==> src/rtl/sha256_msg_padder.sv <==
// SHA-256 message padder: streams a MSG_WORDS-word message from upstream
// and appends the 0x80 marker, zero fill and 64-bit bit length. The output
// is a sequence of 32-bit schedule words, delivered with a valid/ready handshake.
module sha256_msg_padder #(
  parameter int unsigned MSG_WORDS = 20
) (
  input  logic        clk,
  input  logic        rst_n,
  input  logic        start,
  input  logic        abort,
  output logic        in_rq,
  input  logic        in_rdy,
  input  logic [31:0] in_data,
  output logic        w_valid,
  input  logic        w_ready,
  output logic [31:0] w_data,
  output logic        w_blk_last,
  output logic        w_last,
  output logic        done
);

  localparam int unsigned TOTAL = 16 * ((MSG_WORDS + 3 + 15) / 16);
  // Six bits covers every message up to 61 words; 62 and 63 pad to 80 words,
  // so the counter widens only in that case.
  localparam int unsigned CW = (TOTAL > 64) ? 7 : 6;
  localparam logic [CW-1:0] LAST_K   = CW'(TOTAL - 1);
  localparam logic [CW-1:0] MSG_K    = CW'(MSG_WORDS);
  localparam logic [31:0]   LEN_WORD = 32'(MSG_WORDS * 32);

  typedef enum logic [1:0] {
    IDLE,
    REQ,
    OUT
  } state_t;

  state_t          state_q, state_d;
  logic [CW-1:0]   cnt_q, cnt_d, cnt_inc;
  logic [31:0]     word_q, word_d;
  logic            done_q, done_d;

  // Padding word for index k, used once k is past the message words.
  function automatic logic [31:0] pad_word(input logic [CW-1:0] k);
    if (k == MSG_K) begin
      return 32'h8000_0000;
    end else if (k == LAST_K) begin
      return LEN_WORD;
    end else begin
      return '0;
    end
  endfunction

  // State, word counter, output word register and done pulse.
  always_ff @(posedge clk or negedge rst_n) begin
    if (!rst_n) begin
      state_q <= IDLE;
      cnt_q   <= '0;
      word_q  <= '0;
      done_q  <= 1'b0;
    end else begin
      state_q <= state_d;
      cnt_q   <= cnt_d;
      word_q  <= word_d;
      done_q  <= done_d;
    end
  end

  // Next-state logic; abort overrides start and both handshakes.
  always_comb begin
    state_d = state_q;
    cnt_d   = cnt_q;
    word_d  = word_q;
    done_d  = 1'b0;
    cnt_inc = cnt_q + CW'(1);
    if (abort) begin
      state_d = IDLE;
    end else begin
      case (state_q)
        IDLE: begin
          if (start) begin
            cnt_d   = '0;
            state_d = REQ;
          end
        end
        REQ: begin
          if (in_rdy) begin
            word_d  = in_data;
            state_d = OUT;
          end
        end
        OUT: begin
          if (w_ready) begin
            cnt_d = cnt_inc;
            if (cnt_q == LAST_K) begin
              state_d = IDLE;
              done_d  = 1'b1;
            end else if (cnt_inc < MSG_K) begin
              state_d = REQ;
            end else begin
              // Padding needs no upstream data: load it on the same edge
              // so padding words stream one per cycle.
              word_d = pad_word(cnt_inc);
            end
          end
        end
        default: state_d = IDLE;
      endcase
    end
  end

  // Outputs decoded from the registered state.
  always_comb begin
    in_rq      = (state_q == REQ);
    w_valid    = (state_q == OUT);
    w_data     = word_q;
    w_blk_last = w_valid && (cnt_q[3:0] == 4'hF);
    w_last     = w_valid && (cnt_q == LAST_K);
    done       = done_q;
  end

endmodule

==> config.mk <==
export PLATFORM = asap7
export DESIGN_NAME = sha256_msg_padder
export DESIGN_NICKNAME = d
export VERILOG_FILES = /design/src/rtl/sha256_msg_padder.sv
export SDC_FILE = /design/constraint.sdc
export NUM_CORES = 1
export LEC_CHECK = 0
export ABC_AREA = 0
export ABC_CLOCK_PERIOD_IN_PS = 460
export BUFFER_PORTS_ARGS = -buffer_cell BUFx2_ASAP7_75t_R
export CORE_MARGIN = 1.5
export CORE_UTILIZATION = 46
export CORNER = BC
export CTS_CLUSTER_DIAMETER = 25
export CTS_CLUSTER_SIZE = 28
export DETAILED_ROUTE_END_ITERATION = 7
export PLACE_DENSITY = 0.71
export SETUP_SLACK_MARGIN = 10.0
export SYNTH_ARGS = -nofsm -noshare
export SYNTH_HDL_FRONTEND = slang
export SYNTH_SLANG_ARGS = --single-unit
==> constraint.sdc <==
# times in ps, capacitances in fF
create_clock -name clk -period 460 [get_ports clk]
set_input_delay 46 -clock clk [delete_from_list [all_inputs] [get_ports clk]]
set_output_delay 46 -clock clk [all_outputs]
set_load 1 [all_outputs]
==> results of run 1 <==
-- through the flow --
step	utilization, %	cell area [sq um]	power [W]	hold slack [ps]
after floorplan	-	40.02	0.0002964	29.10
after global placement	57.12	46.17	0.0003534	50.82
after detailed placement	57.12	46.17	0.0003550	50.77
after CTS	57.88	46.79	0.0004207	15.39
after global routing	57.88	46.79	0.0004356	12.91
final	57.88	46.79	0.0004174	15.74
-- kinds of logic after synthesis --
logic type	after synthesis
compound gates	85
buf+inv	66
simple gates	63
flops	41
other cells	1
-- sequential cells by signal, summed over array words and instances, names as in the netlist --
name     cells
w_data      32
state_q      2
done         1
cnt_q        6
-- worst max path at each step --
stage | startpoint | to | slack (ps)
floorplan | cnt_q[1]$_DFFE_PN0P_ | w_data[7]$_DFFE_PN0P_ | 260
global placement | state_q[1]$_DFFE_PN0P_ | w_data[7]$_DFFE_PN0P_ | 209
detailed placement | state_q[1]$_DFFE_PN0P_ | w_data[9]$_DFFE_PN0P_ | 208
CTS | state_q[1]$_DFFE_PN0P_ | w_blk_last | 177
global route | state_q[1]$_DFFE_PN0P_ | w_blk_last | 160
finish | state_q[1]$_DFFE_PN0P_ | w_blk_last | 174
-- layer usage --
layer | part of all wire, % | up-vias
M2 | 38 | 1394
M3 | 45 | 155
M6 | 0 | 0
M7 | 0 | -
M5 | 5.2 | 0
M4 | 12 | 42
M1 | - | 1026
-- placed cells by master, fill, tap and decap left out, types with 5 or more instances in the layout --
cell,instances
NOR2x1,6
BUFx2,80
OA21x2,5
OAI21x1,30
AND3x1,9
AO21x1,7
OR3x1,7
TIEHIx1,41
NAND2x1,32
DFFASRHQNx1,41
INVx1,46
BUFx3,5
AO211x2,32
-- cell type report --
cell class	instances	area (sq um)
multi-input combinational	148	19.07
fill	432	34.04
clock inverter	2	0.1750
clock buffer	6	0.4374
sequential	41	15.54
timing repair buffer	79	5.832
tie	41	1.793
tap	66	1.925
inverter	46	2.012
-- critical path, delay by kind of cell, from the launching register on --
family                 cells  cell delay [ps]
buffers and inverters      2               43
flip-flops                 1               63
AND/OR/NAND/NOR            2               83
-- power breakdown --
part / internal, W / switching [W]
Sequential: 0.000158 / 0.0000251
Combinational: 0.0000910 / 0.0000751
Clock: 0.0000205 / 0.0000478
==> metrics.txt, run 1 <==
Worst-Skew Late Latency=41 ps; RD Place Congestion=0.5080; worst reg2reg startpoint=cnt_q[3]$_DFFE_PN0P_; vias=2617; core area=~81 sq um; Seq cells post-synth=41; Startpoint Class=flop; CTS tree=built; most common cell in the netlist=INVx1; ratio of cells with drive above 1 in the final layout=35.54%; Via density=6.100; main combinational cell family by area after synthesis=compound AO/OA/AOI/OAI gates; critical path required time=414 ps; main flop type after synthesis=DFFASRHQNx1; final WL=765 um; critical-path cell list=INVx1 -> NAND2x1 -> NOR2x1 -> BUFx2; post-synthesis area per instance=0.1495 sq um; CP Class=flop to output port; P_leak=18.63 nW; Rel. slew slack=a little over half; Yosys cell types=23; final worst path period share=between 60 and 70%; outcome=finished clean; minimum clock period=285.7 ps; RR Endpoint=w_data[17]$_DFFE_PN0P_; Die Y=roughly 12 um; dpl ws=207.6 ps; Simple-Gate Fraction of Synth Area=around 15%; Residual DRC=0; R2R setup slack=192 ps; number of global-route vias before repair=2576; CTS Buf Count=5; GRT Total Usage=6.508%; Clock Path Buffers=2; MaxCap Viol Count=0; FMAX=roughly 3.5 GHz; total congestion overflow=0; wire length on M3=344 um; worst slew pin tran=152.0 ps; synth top area cells=DFFASRHQNx1, AO211x2, OAI21x1, NAND2x1, INVx1; CTS sink count=41; post-CTS sizing=0; leading area contributor after synthesis=DFFASRHQNx1; power density over cell area=8922 nW/um^2; largest net degree at the start of global routing=42; DRT M2 WL=slightly below 300 um; WL M4=89 um; final setup violation count=0; adder-cell share of the synthesized area=0%; routing usage on M3=approximately an eighth; clock skew=5.217 ps; Starting Density=47.35%; Final HPWL DP=579.7 um; share of the synthesized area in the top cell type=about two fifths; DRT iter0 DRCs=129; ANT nets after route=0; Final nets=400; Die W=12.12 um; Worst path max stage delay=63 ps; Cells after Synth=256; row cnt=33; Area Overhead vs Synth=22.25%; GRT Max-Usage Layer=M2; Crit. End Element=output port; Worst path slowest cell=DFFASRHQNx1; Critical Path AT=around 240 ps; io pins=75; setup slack after layout=174.3 ps; crit path max fanout=16; FFs w/ async S/R, synth=100.0%; cell area after synthesis=about 38 sq um; reg2reg path depth=5; HP Class=primary input to flop; diode count=0; wire per inst=1.783 um; die area=between 100 and 150 sq um; Post-Place Cells=about 420; setup TNS=0 ps; xor-xnor portion of the synthesized cell area=0%; M2 Use GR=about 15%; IO Port Bufs=74; register area share after synthesis=roughly two fifths; 1st-pass router iterations=3; Global Route M4 Usage=approximately 2.8%; maximum vdd drop=1884 uV; Ys Warns=1; top post-synthesis cells by count=INVx1, DFFASRHQNx1, AO211x2, NAND2x1, OAI21x1; setup bufs post-CTS=0; final hold vios=0; Root Buffer=BUFx2; cts hold-fix bufs=0; Cell Count, Final, Fillers Out=around 430; Min-Delay Path Depth=3; area fraction in compound gates after synthesis=35.16%; Final Max Slew Viols=0; Max H-tree Level=2; first-pass GRT wire length=1267 um; unrepaired setup endpoints after global routing=false; HP Start=in_data[10]; Hold Crit Endpoint=w_data[10]$_DFFE_PN0P_; clock slew at reported path FFs=32 ps
(Power assumes the default switching activity.)
==> run 2: changes to the inputs <==
--- a/config.mk
+++ b/config.mk
@@ -5,8 +5,8 @@
 export SDC_FILE = /design/constraint.sdc
 export NUM_CORES = 1
 export LEC_CHECK = 0
-export ABC_AREA = 0
-export ABC_CLOCK_PERIOD_IN_PS = 460
+export ABC_AREA = 1
+export ABC_CLOCK_PERIOD_IN_PS = 240
 export BUFFER_PORTS_ARGS = -buffer_cell BUFx2_ASAP7_75t_R
 export CORE_MARGIN = 1.5
 export CORE_UTILIZATION = 46
@@ -14,7 +14,7 @@
 export CTS_CLUSTER_DIAMETER = 25
 export CTS_CLUSTER_SIZE = 28
 export DETAILED_ROUTE_END_ITERATION = 7
-export PLACE_DENSITY = 0.71
+export PLACE_DENSITY = 0.73
 export SETUP_SLACK_MARGIN = 10.0
 export SYNTH_ARGS = -nofsm -noshare
 export SYNTH_HDL_FRONTEND = slang
==> constraint.sdc (replaced) <==
# times in ps, capacitances in fF
create_clock -name clk -period 240 [get_ports clk]
set_input_delay 24 -clock clk [delete_from_list [all_inputs] [get_ports clk]]
set_output_delay 24 -clock clk [all_outputs]
set_load 1 [all_outputs]
==> run 2 against run 1 <==
The run now ends with hold timing unresolved. Hold slack lost 17 ps. First-iteration DRC count down 55%. Flip-flop and latch count unchanged. Clock skew is 0.49 ps lower. Sequential share of layout area down 2.2 points. Combinational power rose to 3.7 times the previous value. Final cell count increased by 12%. Non-clock buffer count is 9 higher. Area after synthesis is 10% higher. Critical path depth increased by 6.
==> metrics.txt, run 2 <==
largest net degree at the start of global routing=42 (unchanged); switching share of total power=39.62% (was 35.45%); io pins=75 (unchanged); wire per inst=1.635 um (was 1.783 um); sw power=0.0004647 W (was 0.0001480 W); CTS Buf Count=5 (unchanged); setup TNS=0 ps (unchanged); Root Buffer=BUFx2 (unchanged); vias=2789 (was 2617); FMAX=4.467 GHz; synth top area cells=DFFASRHQNx1, NAND3x1, OAI21x1, NAND2x1, AND2x2 (was DFFASRHQNx1, AO211x2, OAI21x1, NAND2x1, INVx1); ratio of cells with drive above 1 in the final layout=35.52% (was 35.54%); Final nets=449 (was 400); total congestion overflow=0 (unchanged); core area=87.25 sq um (was 80.83 sq um); die area=157.9 sq um (was 146.9 sq um); worst slew pin tran=141.0 ps (was 152.0 ps); post-synthesis area per instance=0.1442 sq um (was 0.1495 sq um); number of global-route vias before repair=2726 (was 2576); Worst path slowest cell=DFFASRHQNx1 (unchanged); share of the synthesized area in the top cell type=36.91% (was 40.61%); Final Cell Area=50.18 sq um (was 46.79 sq um); CP Class=flop to flop (was flop to output port); Clock Path Buffers=2 (unchanged); final setup violation count=0 (unchanged); sequential share of power=35.9% (was 43.8%); area taken by multi-input logic gates=20.82 sq um (was 19.07 sq um); Rel. slew slack=55.93% (was 52.50%); setup slack after layout=16.14 ps (was 174.3 ps); maximum vdd drop=6220 uV (was 1884 uV); CTS sink count=41 (unchanged); R2R setup slack=16 ps (was 192 ps); cell family with most CP delay=simple AND/OR/NAND/NOR gates (unchanged); P_leak=25.88 nW (was 18.63 nW); Post-Place Cells=466 (was 421); GRT Total Usage=6.188% (was 6.508%); row cnt=34 (was 33); HP Class=primary input to asynchronous set/reset pin (was primary input to flop); clock skew=4.731 ps (was 5.217 ps); Worst-Skew Late Latency=40 ps (was 41 ps); internal power=0.0007082 W (was 0.0002695 W); Ys Warns=1 (unchanged); cell area after synthesis=42.11 sq um (was 38.27 sq um); outcome=finished with violations (was finished clean); critical path required time=266 ps (was 414 ps); Seq cells post-synth=41 (unchanged); Startpoint Class=flop (unchanged); RD Place Congestion=0.5145 (was 0.5080); Final Max Slew Viols=0 (unchanged); combinational share of power=51.9% (was 39.8%); Crit. End Element=flop (was output port); commonest non-fill, non-tap cell in the layout=BUFx2 (unchanged); dpl ws=15.19 ps (was 207.6 ps); MaxCap Viol Count=0 (unchanged); critical-path cell list=NOR2x1 -> NAND2x2 -> NOR2x1 -> NOR2x1 -> INVx2 -> OAI21x1 -> AOI21x1 -> BUFx10 -> OAI21x1 -> NAND2x2 (was INVx1 -> NAND2x1 -> NOR2x1 -> BUFx2); Area Overhead vs Synth=19.18% (was 22.25%); ANT nets after route=0 (unchanged); FFs w/ async S/R, synth=100.0% (unchanged); diode count=0 (unchanged); final WL=783 um (was 765 um); unrepaired setup endpoints after global routing=true (was false); # fillers=485 (was 432); worst reg2reg startpoint=cnt_q[2]$_DFFE_PN0P_ (was cnt_q[3]$_DFFE_PN0P_); Placed Area=48.87 sq um (was 46.17 sq um); CP Buf/Inv Count=2 (unchanged); main flop type after synthesis=DFFASRHQNx1 (unchanged); power density over cell area=23370 nW/um^2 (was 8922 nW/um^2); first-pass GRT wire length=1305 um (was 1267 um); clock power share=12.1% (was 16.4%); Reg area=15.54 sq um (unchanged); clock slew at reported path FFs=29 ps (was 32 ps); Die Y=12.57 um (was 12.12 um); Die W=12.57 um (was 12.12 um); DRT iter0 DRCs=58 (was 129); leading area contributor after synthesis=DFFASRHQNx1 (unchanged); 1st-pass router iterations=3 (unchanged); Critical Path AT=250 ps (was 240 ps); most used cell, CP=NOR2x1; most common cell in the netlist=INVx1 (unchanged); reg2reg path depth=10 (was 5); max reg flops=32 (unchanged); Cells after Synth=292 (was 256); register area share after synthesis=36.91% (was 40.61%); top post-synthesis cells by count=INVx1, OAI21x1, DFFASRHQNx1 (was INVx1, DFFASRHQNx1, AO211x2, NAND2x1, OAI21x1); Worst path max stage delay=55 ps (was 63 ps); Residual DRC=0 (unchanged); IO Port Bufs=74 (unchanged); failing checks=hold timing; RR Endpoint=w_data[2]$_DFFE_PN0P_ (was w_data[17]$_DFFE_PN0P_); final hold vios=1 (was 0); CTS tree=built (unchanged); Final HPWL DP=617.5 um (was 579.7 um); Max H-tree Level=2 (unchanged); final worst path period share=just over 90%; Final Util=57.52% (was 57.88%); crit path max fanout=21 (was 16); commonest cells after routing, fill and taps aside=BUFx2, INVx1, OAI21x1 (was BUFx2, INVx1, DFFASRHQNx1, TIEHIx1); Yosys cell types=26 (was 23); Starting Density=48.26% (was 47.35%); worst hold slack=-1.385 ps (was 15.74 ps); minimum clock period=223.9 ps; Cell Count, Final, Fillers Out=479 (was 429); Via density=5.823 (was 6.100)
## run 2: cell count changes after synthesis, moves of 6 or more
cell,change
AO211x2,-32
NAND3x1,+32
AND2x2,+26
BUFx2,-14
NAND2x2,+12
OAI21x1,+12
AO21x1,-7
OR3x1,-7
INVx1,+6
## run 2: layout make-up
cell class              instances  area share (%)
clock buffers                   6           1.191
multi-input cells             180           41.49
tie cells                      41           3.574
repair buffers                 88           13.83
well taps                      68           3.951
inverters                      54           4.852
clock inverters                 1          0.1453
flip-flops and latches         41           30.97
## run 2: how the worst max path moves through the flow
stage | from | endpoint | depth (start not counted)
final | cnt_q[2]$_DFFE_PN0P_ | w_data[2]$_DFFE_PN0P_ | 10
after global routing | cnt_q[2]$_DFFE_PN0P_ | w_last | 6
after CTS | state_q[0]$_DFFE_PN0P_ | w_last | 6
after detailed placement | cnt_q[1]$_DFFE_PN0P_ | w_data[12]$_DFFE_PN0P_ | 10
after global placement | cnt_q[1]$_DFFE_PN0P_ | w_data[2]$_DFFE_PN0P_ | 10
after floorplan | cnt_q[0]$_DFFE_PN0P_ | w_data[11]$_DFFE_PN0P_ | 9
## run 2: routing by layer
layer  wire (um)  global-route usage [%]
M3           383                   12.19
M4            62                   1.816
M5            43                   2.496
M7             0                       0
M2           293                   13.66
M6             0                       0
## run 2: cells by family (layout without fill, tap and decap cells)
family | count (synthesis) | count (layout) | synth area share (%)
xor+xnor | 3 | 3 | 1.177
buf+inv | 70 | 149 | 13.54
simple gates | 122 | 122 | 32.93
compound gates | 55 | 55 | 15.34
other cells | 1 | 41 | 0.1039
flops | 41 | 41 | 36.91
## run 2: per-stage QoR
step	hold slack [ps]	total power (W)
floorplan	7.097	0.0008891
global placement	42.72	0.001032
detailed placement	42.39	0.001040
CTS	0.4442	0.001181
global route	0.4359	0.001222
finish	-1.385	0.001173
## run 2: repair_timing
action,CTS,global route
setup buffers,2,2
endpoints found under the hold margin,1,1
pin swaps,0,1
setup endpoints to repair,2,33
hold buffers,1,1
gates resized for setup,0,5
## run 2: power groups by stage
| stage | combinational (W) | sequential, W | clock [W] |
|---|---|---|---|
| floorplan | 0.000458 | 0.000431 | 0 |
| global route | 0.000646 | 0.000426 | 0.000150 |
| finish | 0.000609 | 0.000421 | 0.000142 |
| global placement | 0.000600 | 0.000432 | 0 |
| detailed placement | 0.000607 | 0.000433 | 0 |
| CTS | 0.000615 | 0.000422 | 0.000144 |
==> run 3: changes to the inputs <==
--- a/config.mk
+++ b/config.mk
@@ -5,7 +5,7 @@
 export SDC_FILE = /design/constraint.sdc
 export NUM_CORES = 1
 export LEC_CHECK = 0
-export ABC_AREA = 1
+export ABC_AREA = 0
 export ABC_CLOCK_PERIOD_IN_PS = 240
 export BUFFER_PORTS_ARGS = -buffer_cell BUFx2_ASAP7_75t_R
 export CORE_MARGIN = 1.5
@@ -14,7 +14,7 @@
 export CTS_CLUSTER_DIAMETER = 25
 export CTS_CLUSTER_SIZE = 28
 export DETAILED_ROUTE_END_ITERATION = 7
-export PLACE_DENSITY = 0.73
+export PLACE_DENSITY = 0.74
 export SETUP_SLACK_MARGIN = 10.0
 export SYNTH_ARGS = -nofsm -noshare
 export SYNTH_HDL_FRONTEND = slang
==> run 3 against run 2 <==
The flow now finishes without violations. Power down 27%. Fmax up 1.0%. Global-route usage increased by 0.50 points. Cell area hardly changed. Clock skew decreased by 1.4 ps. Final cell count down 2.9%. Via count down 0.57%. Utilization increased by 4.5 points. Clock-buffer cell count grew 2. Register-to-register slack improved by 3 ps. Worst setup slack improved by 2.3 ps. First-iteration DRC count increased by 47%. Highest routed layer unchanged.
==> metrics.txt, run 3 (same netlist as run 1, synthesis figures left out) <==
outcome=finished clean (was finished with violations); clock slew at reported path FFs=26 ps (was 29 ps); IO Port Bufs=74 (unchanged); HP Class=primary input to asynchronous set/reset pin (unchanged); Via density=5.963 (was 5.823); WL M4=80 um (was 62 um); largest net degree at the start of global routing=42 (unchanged); minimum clock period=221.5 ps (was 223.9 ps); internal power=0.0005811 W (was 0.0007082 W); commonest cells after routing, fill and taps aside=BUFx2, INVx1, DFFASRHQNx1, TIEHIx1 (was BUFx2, INVx1, OAI21x1); diode count=0 (unchanged); wire per inst=1.738 um (was 1.635 um); switching share of total power=32.53% (was 39.62%); CP Class=flop to output port (was flop to flop); Die W=12.12 um (was 12.57 um); maximum vdd drop=4024 uV (was 6220 uV); commonest non-fill, non-tap cell in the layout=BUFx2 (unchanged); Startpoint Class=flop (unchanged); CTS sink count=41 (unchanged); RD Place Congestion=0.5119 (was 0.5145); Area Overhead vs Synth=31.01% (was 19.18%); Starting Density=47.35% (was 48.26%); number of global-route vias before repair=2586 (was 2726); reg2reg path depth=5 (was 10); final worst path period share=92.31% (was 93.27%); wire length on M3=368 um (was 383 um); Clock Path Buffers=2 (unchanged); Max H-tree Level=2 (unchanged); MaxCap Viol Count=0 (unchanged); final hold vios=0 (was 1); Final HPWL DP=600.7 um (was 617.5 um); vias=2773 (was 2789); worst reg2reg startpoint=cnt_q[3]$_DFFE_PN0P_ (was cnt_q[2]$_DFFE_PN0P_); setup TNS=0 ps (unchanged); sequential share of power=40.6% (was 35.9%); crit path max fanout=7 (was 21); Die Y=12.12 um (was 12.57 um); FMAX=4.514 GHz (was 4.467 GHz); final setup violation count=0 (unchanged); Rel. slew slack=52.90% (was 55.93%); clock skew=3.364 ps (was 4.731 ps); Critical Path AT=198 ps (was 250 ps); worst slew pin tran=150.7 ps (was 141.0 ps); core area=80.83 sq um (was 87.25 sq um); unrepaired setup endpoints after global routing=false (was true); ANT nets after route=0 (unchanged); 1st-pass router iterations=2 (was 3); critical path required time=216 ps (was 266 ps); total power=0.0008613 W (was 0.001173 W); row cnt=33 (was 34); ratio of cells with drive above 1 in the final layout=41.35% (was 35.52%); power density over cell area=17180 nW/um^2 (was 23370 nW/um^2); Crit. End Element=output port (was flop); die area=146.9 sq um (was 157.9 sq um); Final nets=436 (was 449); DRT M2 WL=318 um (was 293 um); final WL=808 um (was 783 um); sw power=0.0002802 W (was 0.0004647 W); combinational share of power=38.8% (was 51.9%); RR Endpoint=w_data[8]$_DFFE_PN0P_ (was w_data[2]$_DFFE_PN0P_); max reg flops=32 (unchanged); Final Max Slew Viols=0 (unchanged); first-pass GRT wire length=1303 um (was 1305 um); CTS tree=built (unchanged); P_leak=21.60 nW (was 25.88 nW); Worst-Skew Late Latency=40 ps (about the same); post-CTS sizing=0 (unchanged); origin of the worst setup path=cnt_q[1]$_DFFE_PN0P_ (was cnt_q[2]$_DFFE_PN0P_); CTS Buf Count=5 (unchanged); R2R setup slack=19 ps (was 16 ps); clock power share=20.6% (was 12.1%); GRT Total Usage=6.692% (was 6.188%); DRT iter0 DRCs=85 (was 58); Root Buffer=BUFx2 (unchanged); io pins=75 (unchanged); Residual DRC=0 (unchanged); total congestion overflow=0 (unchanged)
-- run 3: changes by cell type in the layout (fill, tap and decap cells not counted), sizes merged, moves of 3 or more --
cell   change
AO211     +32
AND4       +4
XOR2       -3
NAND2     -13
OAI21     -12
AO21       +7
AND2      -26
OR3        +7
NOR2       -3
BUF       +29
AND3       +5
INV        -9
NAND3     -32
-- run 3: area by class of cell --
type,instances,area (sq um)
Clock buffer,8,0.9477
Fill cell,440,30.69
Inverter,46,2.012
Multi-Input combinational cell,148,19.07
Sequential cell,41,15.54
Tap cell,66,1.925
Tie cell,41,1.793
Timing Repair Buffer,115,8.850
-- run 3: worst max path at each step --
stage,end,cells past startpoint
detailed placement,w_data[28]$_DFFE_PN0P_,5
finish,w_last,4
global route,w_last,4
global placement,w_data[8]$_DFFE_PN0P_,5
floorplan,w_data[7]$_DFFE_PN0P_,6
CTS,w_last,4
-- run 3: timing repair --
action	CTS	global route
endpoints found under the setup margin	0	1
endpoints found under the hold margin	29	0
setup buffers	0	1
hold buffers	29	0
-- run 3: stage by stage --
stage	utilization, %	hold WS [ps]	instance area, sq um	cells	setup WS (ps)
after global placement	58.13	40.99	46.99	427	32.05
after global routing	62.03	4.677	50.14	465	11.81
final	62.03	0.08073	50.14	465	18.46
after CTS	61.92	6.865	50.05	464	18.70
after floorplan	-	7.097	40.02	296	40.16
after detailed placement	58.13	41.16	46.99	427	29.71
-- run 3: per-layer routing --
layer / GRT usage [%] / part of all wire [%]
M2: 15.76 / 39
M3: 12.41 / 46
M4: 2.460 / 9.9
M5: 2.230 / 5.0
M6: 0 / 0
M7: 0 / 0
-- run 3: critical path: stages (launching register included) --
cell,delay [ps]
DFFASRHQNx1,60
OR5x1,46
OR3x1,28
NOR2x1,8
BUFx2,14
-- run 3: power groups by stage --
| stage | clock, W | sequential [W] | combinational (W) |
|---|---|---|---|
| after floorplan | 0 | 0.000347 | 0.000221 |
| after global routing | 0.000187 | 0.000354 | 0.000354 |
| after detailed placement | 0 | 0.000357 | 0.000326 |
| final | 0.000178 | 0.000349 | 0.000334 |
| after global placement | 0 | 0.000356 | 0.000323 |
| after CTS | 0.000180 | 0.000350 | 0.000337 |
